`config.mk`:
```
export PLATFORM = asap7
export DESIGN_NAME = pipe_stage_reg
export DESIGN_NICKNAME = d
export VERILOG_FILES = /design/src/rtl/riscv_pipe_pkg.sv /design/src/rtl/pipe_stage_reg.sv
export SDC_FILE = /design/constraint.sdc
export NUM_CORES = 1
export LEC_CHECK = 0
export ABC_AREA = 1
export BUFFER_PORTS_ARGS = -buffer_cell BUFx2_ASAP7_75t_R
export CAP_MARGIN = 20
export CORE_AREA = 1 1 27.5 21.1
export CORNER = TC
export CTS_CLUSTER_DIAMETER = 50
export DETAILED_ROUTE_END_ITERATION = 6
export DIE_AREA = 0 0 28.5 22.1
export PLACE_DENSITY = 0.9
export SYNTH_ARGS = -nofsm -noshare
export SYNTH_HDL_FRONTEND = slang
export SYNTH_SLANG_ARGS = --single-unit
```
`constraint.sdc`:
```
# times in ps, capacitances in fF
create_clock -name clk -period 538 [get_ports clk]
set_input_delay 26.9 -clock clk [delete_from_list [all_inputs] [get_ports clk]]
set_output_delay 26.9 -clock clk [all_outputs]
set_load 0.5 [all_outputs]
```
`src/rtl/riscv_pipe_pkg.sv`:
```
//------------------------------------------------------------------------------
// riscv_pipe_pkg -- stage payload structs, their widths and control-field sizes. Rev 1.0
//------------------------------------------------------------------------------
`default_nettype none

package riscv_pipe_pkg;

  localparam int ALU_OP_W = 5;
  localparam int BJ_W     = 3;
  localparam int RW_W     = 4;
  localparam int WB_SEL_W = 2;

  typedef struct packed {
    logic [31:0]          pc;
    logic [31:0]          pc_plus4;
    logic [31:0]          rs1_data;
    logic [31:0]          rs2_data;
    logic [31:0]          imm;
    logic [4:0]           rs1;
    logic [4:0]           rs2;
    logic [4:0]           rd;
    logic [ALU_OP_W-1:0]  alu_op;
    logic [BJ_W-1:0]      bj_sel;
    logic [RW_W-1:0]      rw_sel;
    logic [WB_SEL_W-1:0]  wb_sel;
    logic                 reg_write;
    logic                 alu_src_a;
    logic                 alu_src_b;
    logic                 mem_read;
    logic                 mem_write;
    logic                 is_jal;
    logic                 is_jalr;
    logic                 is_branch;
  } id_ex_t;

  typedef struct packed {
    logic [31:0]          alu_result;
    logic [31:0]          rs2_data;
    logic [31:0]          pc_plus4;
    logic [4:0]           rd;
    logic [RW_W-1:0]      rw_sel;
    logic [WB_SEL_W-1:0]  wb_sel;
    logic                 reg_write;
  } ex_mem_t;

  typedef struct packed {
    logic [31:0]          alu_result;
    logic [31:0]          mem_data;
    logic [31:0]          pc_plus4;
    logic [4:0]           rd;
    logic [WB_SEL_W-1:0]  wb_sel;
    logic                 reg_write;
  } mem_wb_t;

  localparam int ID_EX_W  = $bits(id_ex_t);
  localparam int EX_MEM_W = $bits(ex_mem_t);
  localparam int MEM_WB_W = $bits(mem_wb_t);

endpackage

`default_nettype wire

```
`src/rtl/pipe_stage_reg.sv`:
```
//------------------------------------------------------------------------------
// pipe_stage_reg -- valid/ready pipeline register with stall, flush, optional skid. Rev 1.0
//------------------------------------------------------------------------------
`default_nettype none

module pipe_stage_reg
  import riscv_pipe_pkg::*;
#(
  parameter int DATA_W    = ID_EX_W,
  parameter bit SKID      = 1'b1,
  parameter bit FLUSH_CLR = 1'b0
) (
  input  logic              clk,
  input  logic              reset,
  input  logic              stall,
  input  logic              flush,
  input  logic              in_valid,
  output logic              in_ready,
  input  logic [DATA_W-1:0] in_data,
  output logic              out_valid,
  input  logic              out_ready,
  output logic [DATA_W-1:0] out_data,
  output logic [1:0]        occupancy
);

  logic              r_main_valid;
  logic [DATA_W-1:0] r_main_data;
  logic              r_skid_valid;
  logic [DATA_W-1:0] r_skid_data;

  logic              w_main_valid_nxt;
  logic [DATA_W-1:0] w_main_data_nxt;
  logic              w_skid_valid_nxt;
  logic [DATA_W-1:0] w_skid_data_nxt;

  logic w_in_ready;
  logic w_out_valid;
  logic w_accept;
  logic w_deliver;

  assign w_out_valid = r_main_valid & ~stall & ~flush;

  // With the skid entry, ready depends only on flops, cutting the out_ready -> in_ready path.
  generate
    if (SKID) begin : g_skid_ready
      assign w_in_ready = ~r_skid_valid & ~stall & ~flush & ~reset;
    end else begin : g_comb_ready
      assign w_in_ready = (~r_main_valid | out_ready) & ~stall & ~flush & ~reset;
    end
  endgenerate

  assign w_accept  = in_valid & w_in_ready;
  assign w_deliver = w_out_valid & out_ready;

  always_comb begin
    w_main_valid_nxt = r_main_valid;
    w_main_data_nxt  = r_main_data;
    w_skid_valid_nxt = r_skid_valid;
    w_skid_data_nxt  = r_skid_data;
    if (flush) begin
      w_main_valid_nxt = 1'b0;
      w_skid_valid_nxt = 1'b0;
      if (FLUSH_CLR) begin
        w_main_data_nxt = '0;
        w_skid_data_nxt = '0;
      end
    end else if (!stall) begin
      if (SKID) begin
        if (r_skid_valid) begin
          if (w_deliver) begin
            w_main_data_nxt  = r_skid_data;
            w_skid_valid_nxt = 1'b0;
          end
        end else if (r_main_valid) begin
          if (w_deliver && w_accept) begin
            w_main_data_nxt = in_data;
          end else if (w_deliver) begin
            w_main_valid_nxt = 1'b0;
          end else if (w_accept) begin
            w_skid_valid_nxt = 1'b1;
            w_skid_data_nxt  = in_data;
          end
        end else if (w_accept) begin
          w_main_valid_nxt = 1'b1;
          w_main_data_nxt  = in_data;
        end
      end else begin
        if (w_accept) begin
          w_main_valid_nxt = 1'b1;
          w_main_data_nxt  = in_data;
        end else if (w_deliver) begin
          w_main_valid_nxt = 1'b0;
        end
      end
    end
  end

  always_ff @(posedge clk) begin
    if (reset) begin
      r_main_valid <= 1'b0;
      r_main_data  <= '0;
      r_skid_valid <= 1'b0;
      r_skid_data  <= '0;
    end else begin
      r_main_valid <= w_main_valid_nxt;
      r_main_data  <= w_main_data_nxt;
      r_skid_valid <= w_skid_valid_nxt;
      r_skid_data  <= w_skid_data_nxt;
    end
  end

  assign in_ready  = w_in_ready;
  assign out_valid = w_out_valid;
  assign out_data  = r_main_data;
  assign occupancy = {1'b0, r_main_valid} + {1'b0, r_skid_valid};

endmodule

`default_nettype wire
```
=== Yosys cells after proc, flatten, opt, wreduce, memory -nomap -nowiden ===
Index checks and enable logic that the tools add are counted.
Widths: inputs -> output; s select.

* Add/subtract/negate cells: 1
* Equal/unequal tests: 2
* Muxes and demuxes: 13
* Bitwise gates (word level): 13
* Reductions and logical operators: 6

{| class="wikitable"
|+ Operators by type and width
! cell !! count
|-
| $mux 197 || 5
|-
| $mux 1 || 8
|-
| $and 1x1->1 || 7
|-
| $reduce_and 7->1 || 1
|-
| $not 1->1 || 6
|-
| $reduce_and 5->1 || 1
|-
| $ne 3x1->1 const B || 1
|-
| $reduce_bool 3->1 || 1
|-
| $add 1x1->2 || 1
|-
| $ne 2x1->1 const B || 1
|-
| $reduce_and 2->1 || 1
|-
| $reduce_or 2->1 || 1
|-
| $logic_and 1x1->1 || 1
|}

* Bits in registers: 396
* Input bits: 203
* Output and inout port bits: 201

=== Logic depth before layout (Yosys ltp) ===
Gate-level depths: netlist (run 1).

* Depth in word-level cells: 10
* Mapped depth: 9
* Gate-level depth less buffers: 6

=== Worst setup path after synthesis (run 1) ===
No wires, ideal clock.

* Path kind: register to register
* From: reg r_main_valid
* To: reg r_main_data[100], in the netlist out_data[100]
* Data arrival time: 254.2 ps
* Required time: 516.5 ps
* Slack: 262.3 ps
* Cell stages (with the launch flop): 10
* Buffers on the path: 3
* Clock period less this slack: 275.7 ps
* Cells stage by stage: DFFHQNx1 -> INVx1 -> NAND3x1 -> OAI21x1 -> BUFx3 -> INVx5 -> BUFx3 -> BUFx3 -> OAI21x1 -> AOI21x1

* Cells in the longest elaborated chain, start to end: 6
* Elaborated cells on any way between the ends: 10

{| class="wikitable"
|+ RTL lines
! element !! RTL line !! RTL
|-
| start, declared || pipe_stage_reg.sv:26 || <nowiki>logic r_main_valid;</nowiki>
|-
| start signal, assigned || pipe_stage_reg.sv:105 || <nowiki>r_main_valid <= w_main_valid_nxt;</nowiki>
|-
| $and 1x1->1 (2 in series) || pipe_stage_reg.sv:41 || <nowiki>assign w_out_valid = r_main_valid & ~stall & ~flush;</nowiki>
|-
| $and 1x1->1 || pipe_stage_reg.sv:53 || <nowiki>assign w_deliver = w_out_valid & out_ready;</nowiki>
|-
| $logic_and 1x1->1 || pipe_stage_reg.sv:75 || <nowiki>if (w_deliver && w_accept) begin</nowiki>
|-
| $ne 3x1->1 (no source line) || - ||
|-
| $reduce_and 5->1 (no source line) || - ||
|-
| end signal, assigned || pipe_stage_reg.sv:106 || <nowiki>r_main_data <= w_main_data_nxt;</nowiki>
|-
| end, declared || pipe_stage_reg.sv:27 || <nowiki>logic [DATA_W-1:0] r_main_data;</nowiki>
|}

Parallel ways exist; a longest one is shown, timed or not.
A chain may end at the register's enable or synchronous reset.

=== Worst setup path in the final report (run 1) ===
* From: reg r_skid_valid
* To: reg r_main_data[142], in the netlist out_data[142]

* Cells in the longest elaborated chain, start to end: 8
* Elaborated cells on any way between the ends: 11

{| class="wikitable"
|+ RTL lines
! element !! RTL line !! RTL
|-
| start, declared || pipe_stage_reg.sv:28 || <nowiki>logic r_skid_valid;</nowiki>
|-
| start signal, assigned || pipe_stage_reg.sv:107 || <nowiki>r_skid_valid <= w_skid_valid_nxt;</nowiki>
|-
| $not 1->1 (no source line) || - ||
|-
| $and 1x1->1 (3 in series) || pipe_stage_reg.sv:46 || <nowiki>assign w_in_ready = ~r_skid_valid & ~stall & ~flush & ~reset;</nowiki>
|-
| $and 1x1->1 || pipe_stage_reg.sv:52 || <nowiki>assign w_accept = in_valid & w_in_ready;</nowiki>
|-
| $logic_and 1x1->1 || pipe_stage_reg.sv:75 ||
|-
| $ne 3x1->1 (no source line) || - ||
|-
| $reduce_and 5->1 (no source line) || - ||
|}

Parallel ways exist; a longest one is shown, timed or not.

==> impl_metrics.toml, run 1 <==
[yosys]
synth_area_um2 = 311
ys_seq_elements = 396
synthDistinctLibCells = 21
avgSynthCellArea_um2 = 0.129
yosys.area_share.simple = 0.273
synth_comb_area_leader = "simple AND/OR/NAND/NOR gates"
yosysTopAreaCellShare = 0.371
netlist_instances = 2411
synth_area_leaders = "DFFHQNx1 (37%), NOR2x1 (11%), NAND3x1 (10%), OAI21x1 (7.5%), AOI21x1 (7.4%)"
yosysSeqAreaShare = 0.371
synth-xor-area-share = 0.000515
syn_nets = 2614
synthAdderAreaFrac = 0
yosys_warnings = 1
synth_top_area_cell = "DFFHQNx1"
synth_compound_area_frac = 0.270

[sta]
hold_viol = 0
fin_crit_sh = 0.950
layout_min_cycle_time_ps = 511
layout_setup_ws_ps = 26.8
whs_ps = 2.13
worst_pin_slew_ps = 316
rsz0062_at_grt = "no"
fin_tns_setup_ps = 0
relSlewSlack = 0.0138
finalClockSkew_ps = 8.49
slew_viol_final = 0
setup_viol = 0
fmax_mhz = 1960

[route]
firstDrtPassIters = 4
dr_wl_m3_um = 3930
ant_nets = 0
dr.first_iter.drc_count = 564
via_per_inst = 7.46
num_vias = 24497
wire_per_inst_um = 2.35
drt-m2-wl_um = 2480
wl_m4_um = 954
drc = 0
wl_um = 7730

[placement]
hpwlAfterDp_um = 4640
place_congestion = 0.572
placed_cells = 2836
port_buffers = 403
place_ws_ps = 109

[hold_path]
whs_endpoint = "out_data[164]$_SDFFE_PP0P_"
holdPathStages = 5
hp-start = "in_data[164]"
worst_hold_path_type = "in2reg"

[die]
dieArea_um2 = 630
die_width_um = 28.5
core_um2 = 529
io_pins = 404
rows = 74
die_height_um = 22.1
initial_core_util = 0.589

[cells_and_area]
final_common_cell = "BUFx2"
antenna_cells = 0
final_util = 0.707
drive_gt1_frac = 0.423
area_delta_synth_final_pct = 19.9
most-common-layout-cells = "BUFx2 (817), NOR2x1 (396), DFFHQNx1 (395)"
fin_nets = 3290
final_cell_count_no_fill = 3283

[global_routing]
grt_pass1_wl_um = 12000
grt_usage = 0.143
grt_start_max_net_pins = 139
grt_overflow = 0
grt_pass1_vias = 23442

[worst_setup_path]
cp.arrival_ps = 591
reg2reg_from = "r_skid_valid$_SDFFE_PP0N_"
critPathRequiredTime_ps = 618
crit_type = "reg2reg"
endpoint_kind = "register"
timing.rr.end = "out_data[142]$_SDFFE_PP0P_"
worst-path-max-fanout = 60
rrSetupSlack_ps = 27
reg2reg_depth = 6
worstSetupStartpointType = "register"

[clocking]
cts_buffers = 21
htree_levels = 1
cts_setup_buffers = 0
cts_hold_buffers = 408
clk_pin_slew_ps = 22
cts_tree = "done"
clock-sinks = 396
clk_latency_ps = 92
clockRootBuffer = "BUFx8"
cts_buffer_depth = 3

[power]
leakage_nw = 365
p_per_area_mw_per_mm2 = 4440
ir_worst_vdd_mv = 3.97

[run_status]
status = "completed"

[flow_run]
maxCapViolCount = 0
[sequential cells by signal, indices dropped and copies added, names as in the netlist]
| signal | count |
|---|---|
| r_main_valid | 1 |
| r_skid_valid | 1 |
| r_skid_data | 197 |
| out_data | 197 |
[report_power, final]
part | total, mW | switching (mW) | internal [mW]
Sequential | 0.880 | 0.00227 | 0.878
Combinational | 0.188 | 0.101 | 0.0866
Clock | 0.590 | 0.299 | 0.291
Total | 1.66 | 0.402 | 1.26
[per-stage QoR]
step	area, um^2	total power, mW
6_report	374	1.66
4_1_cts	372	1.65
2_1_floorplan	311	1.00
5_1_grt	374	1.68
3_5_place_dp	335	1.04
3_3_place_gp	335	1.04
[final cells by class]
type	instances	area, um^2
Sequential cell	396	116
Tap cell	186	5.42
Clock inverter	2	0.146
Clock buffer	31	7.55
Multi-Input combinational cell	1596	169
Timing Repair Buffer	869	66.7
Fill cell	1996	155
Inverter	203	9.07
[synth_stat cells]
| master | n |
|---|---|
| AND2x2 | 200 |
| AND3x1 | 1 |
| AO21x1 | 199 |
| AO31x2 | 1 |
| AOI21x1 | 198 |
| BUFx2 | 127 |
| BUFx3 | 70 |
| BUFx4f | 8 |
| BUFx6f | 11 |
| DFFHQNx1 | 396 |
| INVx1 | 202 |
| INVx5 | 1 |
| NAND2x1 | 1 |
| NAND2x2 | 1 |
| NAND3x1 | 198 |
| NAND3x2 | 1 |
| NOR2x1 | 396 |
| NOR2x2 | 3 |
| OA21x2 | 197 |
| OAI21x1 | 199 |
| XOR2x2 | 1 |
[metal layers]
layer	share of wire	track usage	up-vias
M7	0	0	-
M6	0	0	0
M5	0.046	0.0354	0
M4	0.12	0.0369	377
M3	0.51	0.310	1961
M2	0.32	0.311	12991
M1	-	-	9168
[worst max-delay path, cell delays in order (launching register included)]
cell and delay, ps:
DFFHQNx3 111, INVx1 46, OAI21x1 40, BUFx10 58, BUFx10 55, NAND3x1 66, AOI21x1 17
[worst max path at each step]
stage                                                to  slack, ps                      start
after global placement    r_skid_data[134]$_SDFFE_PP0P_        120  r_skid_valid$_SDFFE_PP0N_
after floorplan              out_data[100]$_SDFFE_PP0P_        262  r_main_valid$_SDFFE_PP0P_
after global routing         out_data[142]$_SDFFE_PP0P_         29  r_skid_valid$_SDFFE_PP0N_
final                        out_data[142]$_SDFFE_PP0P_         27  r_skid_valid$_SDFFE_PP0N_
after CTS                     out_data[61]$_SDFFE_PP0P_        100  r_skid_valid$_SDFFE_PP0N_
after detailed placement  r_skid_data[127]$_SDFFE_PP0P_        109  r_skid_valid$_SDFFE_PP0N_
[cells by family (layout without fill, tap and decap cells)]
group | Yosys count | after routing
AND/OR/NAND/NOR | 801 | 801
AO/OA/AOI/OAI | 794 | 794
buffers and inverters | 419 | 1105
flip-flops | 396 | 396
XOR/XNOR | 1 | 1
Note: power is estimated with default switching activity, not from simulation.
==> inputs of run 2 (changes only) <==
==> config.mk (replaced) <==
export PLATFORM = asap7
export DESIGN_NAME = pipe_stage_reg
export DESIGN_NICKNAME = d
export VERILOG_FILES = /design/src/rtl/riscv_pipe_pkg.sv /design/src/rtl/pipe_stage_reg.sv
export SDC_FILE = /design/constraint.sdc
export NUM_CORES = 1
export LEC_CHECK = 0
export BUFFER_PORTS_ARGS = -buffer_cell BUFx2_ASAP7_75t_R
export CAP_MARGIN = 20
export CORE_AREA = 1 1 27.8 21.3
export CORNER = TC
export CTS_CLUSTER_DIAMETER = 50
export DETAILED_ROUTE_END_ITERATION = 6
export DIE_AREA = 0 0 28.8 22.3
export PLACE_DENSITY = 0.84
export SYNTH_ARGS = -nofsm -noshare
export SYNTH_HDL_FRONTEND = slang
export SYNTH_SLANG_ARGS = --single-unit
==> run 2 against run 1 <==
Clock skew grew 1.1 ps. Largest power group unchanged. Critical endpoint is now out_data[31]$_SDFFE_PP0P_. Critical path depth rose by 1. Count of clock-buffer cells in the layout up 1. Via count up 3.2%.
==> impl_metrics.toml, run 2 <==
[run_status]
status = "completed"

[sta]
worst_pin_slew_ps = 310
relSlewSlack = 0.0327
setup_viol = 0
fin_crit_sh = 0.975
layout_min_cycle_time_ps = 524
whs_ps = 2.31
slew_viol_final = 0
fmax_mhz = 1910
rsz0062_at_grt = "no"
finalClockSkew_ps = 9.58
fin_tns_setup_ps = 0
hold_viol = 0

[yosys]
synthDistinctLibCells = 24
synthFlopType = "DFFHQNx1"
ys_seq_elements = 396
synthTopCellsByCount = "INVx1 (401), DFFHQNx1 (396), OR2x2 (199)"
yosysTopAreaCellShare = 0.394
yosysMostFrequentCell = "INVx1"
synth_area_um2 = 293
yosys_warnings = 1
yosysSeqAreaShare = 0.394
synth_top_area_cell = "DFFHQNx1"
syn_nets = 2636
netlist_instances = 2433
synth_area_leaders = "DFFHQNx1 (39%), OA211x2 (7.9%), OAI21x1 (7.8%), OR4x1 (6.9%), OA21x2 (6.9%)"
avgSynthCellArea_um2 = 0.120
async_flop_share = 0

[worst_setup_path]
cp.arrival_ps = 591
cpPeakStageDelay_ps = 130
crit_top_cell = "BUFx24"
rrSetupSlack_ps = 45
worstSetupStartpointType = "primary input"
crit_type = "in2reg"
worst-path-max-fanout = 90
endpoint_kind = "register"
crit_buf_inv = 4
cp_slowest_cell = "OA31x2"
crit_family = "compound AO/OA/AOI/OAI gates"
crit_chain = "BUFx2 > BUFx8 > OA31x2 > NOR2x1 > BUFx24 > BUFx24 > OAI21x1"
critPathRequiredTime_ps = 605

[cells_and_area]
fin_nets = 3386
multi_input_area_um2 = 140
area_delta_synth_final_pct = 23.7
antenna_cells = 0
most-common-layout-cells = "BUFx2 (934), INVx1 (400), DFFHQNx1 (395)"
final_cell_count_no_fill = 3381
final_common_cell = "BUFx2"
drive_gt1_frac = 0.502
n_fill_cell = 2200
final_util = 0.678
regArea_um2 = 116

[power]
leakage_nw = 384
p_per_area_mw_per_mm2 = 4810
ir_worst_vdd_mv = 3.51
p_total_mw = 1.74

[route]
num_vias = 25284
dr.first_iter.drc_count = 561
firstDrtPassIters = 4
wl_m4_um = 1010
ant_nets = 0
wl_um = 7870
via_per_inst = 7.48
drc = 0
wire_per_inst_um = 2.33
drt-m2-wl_um = 2540
dr_wl_m3_um = 3940

[clocking]
cts_buffers = 21
clockRootBuffer = "BUFx8"
cts_buffer_depth = 3
clk_latency_ps = 93
htree_levels = 1
clk_pin_slew_ps = 19
clock-sinks = 396
cts_tree = "done"
cts_setup_buffers = 0

[die]
dieArea_um2 = 642
core_um2 = 534
die_height_um = 22.3
io_pins = 404
die_width_um = 28.8
initial_core_util = 0.548
rows = 74

[global_routing]
grt_overflow = 0
grt_pass1_vias = 23620
grt_usage = 0.140
grt_start_max_net_pins = 199
grt_pass1_wl_um = 12100

[placement]
placed_cells = 2809
place_congestion = 0.559
hpwlAfterDp_um = 4360
port_buffers = 403

[hold_path]
worst_hold_path_type = "in2reg"

[flow_run]
maxCapViolCount = 0
## run 2: cell count changes after synthesis, sizes merged, moves of 198 or more
cell   change
OR4      +198
NAND3    -199
AOI21    -198
NOR2     -396
AND2     -199
OA211    +198
INV      +198
OR2      +199
## run 2: worst register-to-register path: cells and delay by family, from the launching register on
family	cells	stage delay, ps
simple gates	2	84
flops	1	75
compound gates	2	214
buf+inv	2	99
## run 2: final timing paths
check / to / depth (start not counted) / start
hold reg to reg: out_data[100]$_SDFFE_PP0P_ / 2 / out_data[100]$_SDFFE_PP0P_
setup / recovery: out_data[31]$_SDFFE_PP0P_ / 7 / reset
setup reg to reg: out_data[31]$_SDFFE_PP0P_ / 6 / r_skid_valid$_SDFFE_PP0N_
hold / removal: out_data[92]$_SDFFE_PP0P_ / 4 / reset
## run 2: layer usage
metal	GRT usage	share of wire	vias up
M1	-	-	9564
M2	0.316	0.32	13173
M3	0.293	0.50	2153
M4	0.0323	0.13	392
M5	0.0388	0.049	2
M6	0	0	0
M7	0	0	-
## run 2: metrics by stage
step / cell area, um^2 / setup slack [ps]
2_1_floorplan: 293 / 257
3_3_place_gp: 312 / 136
3_5_place_dp: 312 / 125
4_1_cts: 358 / 124
5_1_grt: 362 / 49.8
6_report: 362 / 13.7
## run 2: power by group
group	internal, mW	switching (mW)
Sequential	0.888	0.00683
Clock	0.321	0.308
Combinational	0.117	0.101
Total	1.33	0.416
## run 2: kinds of logic after synthesis
logic type | count (synthesis) | share of synthesized area
buffers and inverters | 641 | 0.128
XOR/XNOR | 1 | 0.000548
AO/OA/AOI/OAI | 792 | 0.287
AND/OR/NAND/NOR | 603 | 0.191
flip-flops | 396 | 0.394
## run 2: cell type report
type,instances,area share
clock inverters,3,0.00137
clock buffers,32,0.0227
flip-flops and latches,396,0.319
inverters,401,0.0486
well taps,186,0.0150
multi-input cells,1396,0.386
repair buffers,967,0.207
## run 2: timing repair
item                                   CTS  global route
hold buffers                           511            19
endpoints found under the hold margin  396            19
gates resized for setup                  0             0
==> inputs of run 3 (changes only) <==
--- a/config.mk
+++ b/config.mk
@@ -12,7 +12,9 @@
 export CTS_CLUSTER_DIAMETER = 50
 export DETAILED_ROUTE_END_ITERATION = 6
 export DIE_AREA = 0 0 28.8 22.3
+export GPL_TIMING_DRIVEN = 0
 export PLACE_DENSITY = 0.84
+export REMOVE_ABC_BUFFERS = 1
 export SYNTH_ARGS = -nofsm -noshare
 export SYNTH_HDL_FRONTEND = slang
 export SYNTH_SLANG_ARGS = --single-unit
==> run 3 against run 2 <==
The flow now finishes with violations (negative setup slack). Total power rose by 1.8%. Via count rose by 3.6%. Hold slack got worse by 0.75 ps. Critical path type unchanged. Largest power group unchanged.
==> impl_metrics.toml, run 3 (same netlist as run 2, synthesis figures left out) <==
[route]
wire_per_inst_um = 2.40
ant_nets = 0
via_per_inst = 7.50
dr.first_iter.drc_count = 492
drc = 0
wl_m4_um = 1210
firstDrtPassIters = 4
wl_um = 8380
num_vias = 26205
drt-m2-wl_um = 2500
dr_wl_m3_um = 4320

[cells_and_area]
n_fill_cell = 1985
final_cell_count_no_fill = 3496
most-common-layout-cells = "BUFx2 (1000), INVx1 (400), DFFHQNx1 (395)"
antenna_cells = 0
area_delta_synth_final_pct = 30.1
multi_input_area_um2 = 140
regArea_um2 = 116
drive_gt1_frac = 0.519
final_common_cell = "BUFx2"
fin_nets = 3499

[clocking]
htree_levels = 1
clk_pin_slew_ps = 21
clockRootBuffer = "BUFx8"
clock-sinks = 396
clk_latency_ps = 95
cts_tree = "done"
cts_buffer_depth = 3
cts_buffers = 22

[sta]
layout_setup_ws_ps = -19.5
relSlewSlack = 0.109
fin_crit_sh = 1.04
finalClockSkew_ps = 12.0
hold_viol = 0
fmax_mhz = 1790
setup_viol = 29
rsz0062_at_grt = "no"
worst_pin_slew_ps = 285
layout_min_cycle_time_ps = 557
slew_viol_final = 0

[placement]
hpwlAfterDp_um = 4830
place_congestion = 0.553
placed_cells = 2856
port_buffers = 403
place_ws_ps = -46.7

[worst_setup_path]
critPathRequiredTime_ps = 612
worst-path-max-fanout = 98
cp.arrival_ps = 632
endpoint_kind = "register"
worstSetupStartpointType = "primary input"
crit_type = "in2reg"

[run_status]
status = "finished, violations left"
violations = "negative setup slack"

[die]
die_width_um = 28.8
initial_core_util = 0.548
dieArea_um2 = 642
die_height_um = 22.3
io_pins = 404
core_um2 = 534
rows = 74

[global_routing]
grt_start_max_net_pins = 131
grt_overflow = 0
grt_usage = 0.147
grt_pass1_wl_um = 12700
grt_pass1_vias = 24996

[power]
p_per_area_mw_per_mm2 = 4650
ir_worst_vdd_mv = 3.64
leakage_nw = 431

[flow_run]
maxCapViolCount = 0

[hold_path]
worst_hold_path_type = "in2reg"
-- run 3: changes by cell type in the layout (fill, tap and decap cells not counted), sizes merged --
| cell | previous run | this run |
|---|---|---|
| OA22 | 1 | 2 |
| CKINVDC | 1 | 0 |
| INV | 403 | 402 |
| BUF | 999 | 1114 |
| NAND2 | 198 | 199 |
-- run 3: what timing repair did --
action	in CTS	in global routing
gates resized for setup	0	1
hold endpoints to repair	396	24
pin swaps	1	3
setup buffers	1	6
hold buffers	570	23
setup endpoints to repair	17	146
gates cloned	1	1
-- run 3: final timing paths --
| kind | from | to | slack (ps) | cells after the start |
|---|---|---|---|---|
| setup / recovery | reset | out_data[93]$_SDFFE_PP0P_ | -19 | 13 |
| hold / removal | in_data[47] | r_skid_data[47]$_SDFFE_PP0P_ | 2 | 4 |
| setup reg to reg | r_main_valid$_SDFFE_PP0P_ | r_skid_data[185]$_SDFFE_PP0P_ | 29 | 10 |
| hold reg to reg | out_data[46]$_SDFFE_PP0P_ | out_data[46]$_SDFFE_PP0P_ | 68 | 2 |
-- run 3: layout make-up --
type                    instances  share of cell area
flip-flops and latches        396               0.303
inverters                     401              0.0462
clock buffers                  37              0.0231
clock inverters                 1            0.000191
repair buffers               1077               0.245
multi-input cells            1398               0.368
well taps                     186              0.0142
-- run 3: worst max-delay path, cell delays in order --
cell	delay, ps
BUFx2	14
BUFx8	43
BUFx24	44
OA31x2	101
BUFx16f	40
BUFx16f	29
NOR2x1	43
BUFx6f	40
BUFx10	32
BUFx10	30
BUFx10	29
BUFx6f	26
OAI21x1	16
-- run 3: routing by layer --
layer / vias up / global-route usage / share of wire
M1: 9796 / - / -
M2: 13635 / 0.312 / 0.30
M3: 2386 / 0.322 / 0.52
M4: 388 / 0.0435 / 0.14
M5: 0 / 0.0338 / 0.041
M6: 0 / 0 / 0
M7: - / 0 / 0
-- run 3: power by group --
part	switching [mW]	internal, mW	leakage (nW)	total, mW
combinational	0.104	0.129	331	0.233
clock	0.309	0.336	13.4	0.645
sequential	0.00683	0.889	87.0	0.896
total	0.420	1.35	431	1.77
-- run 3: per-stage QoR --
stage	cell area, um^2	TNS, ps	hold WS [ps]	util	power [mW]
floorplan	273	-870604	36.8	-	1.02
CTS	379	0	0.0406	0.709	1.77
global route	381	0	-0.167	0.713	1.81
global placement	308	-1225690	64.4	0.576	1.09
detailed placement	328	-4053	64.6	0.614	1.10
finish	381	-230	1.56	0.713	1.77
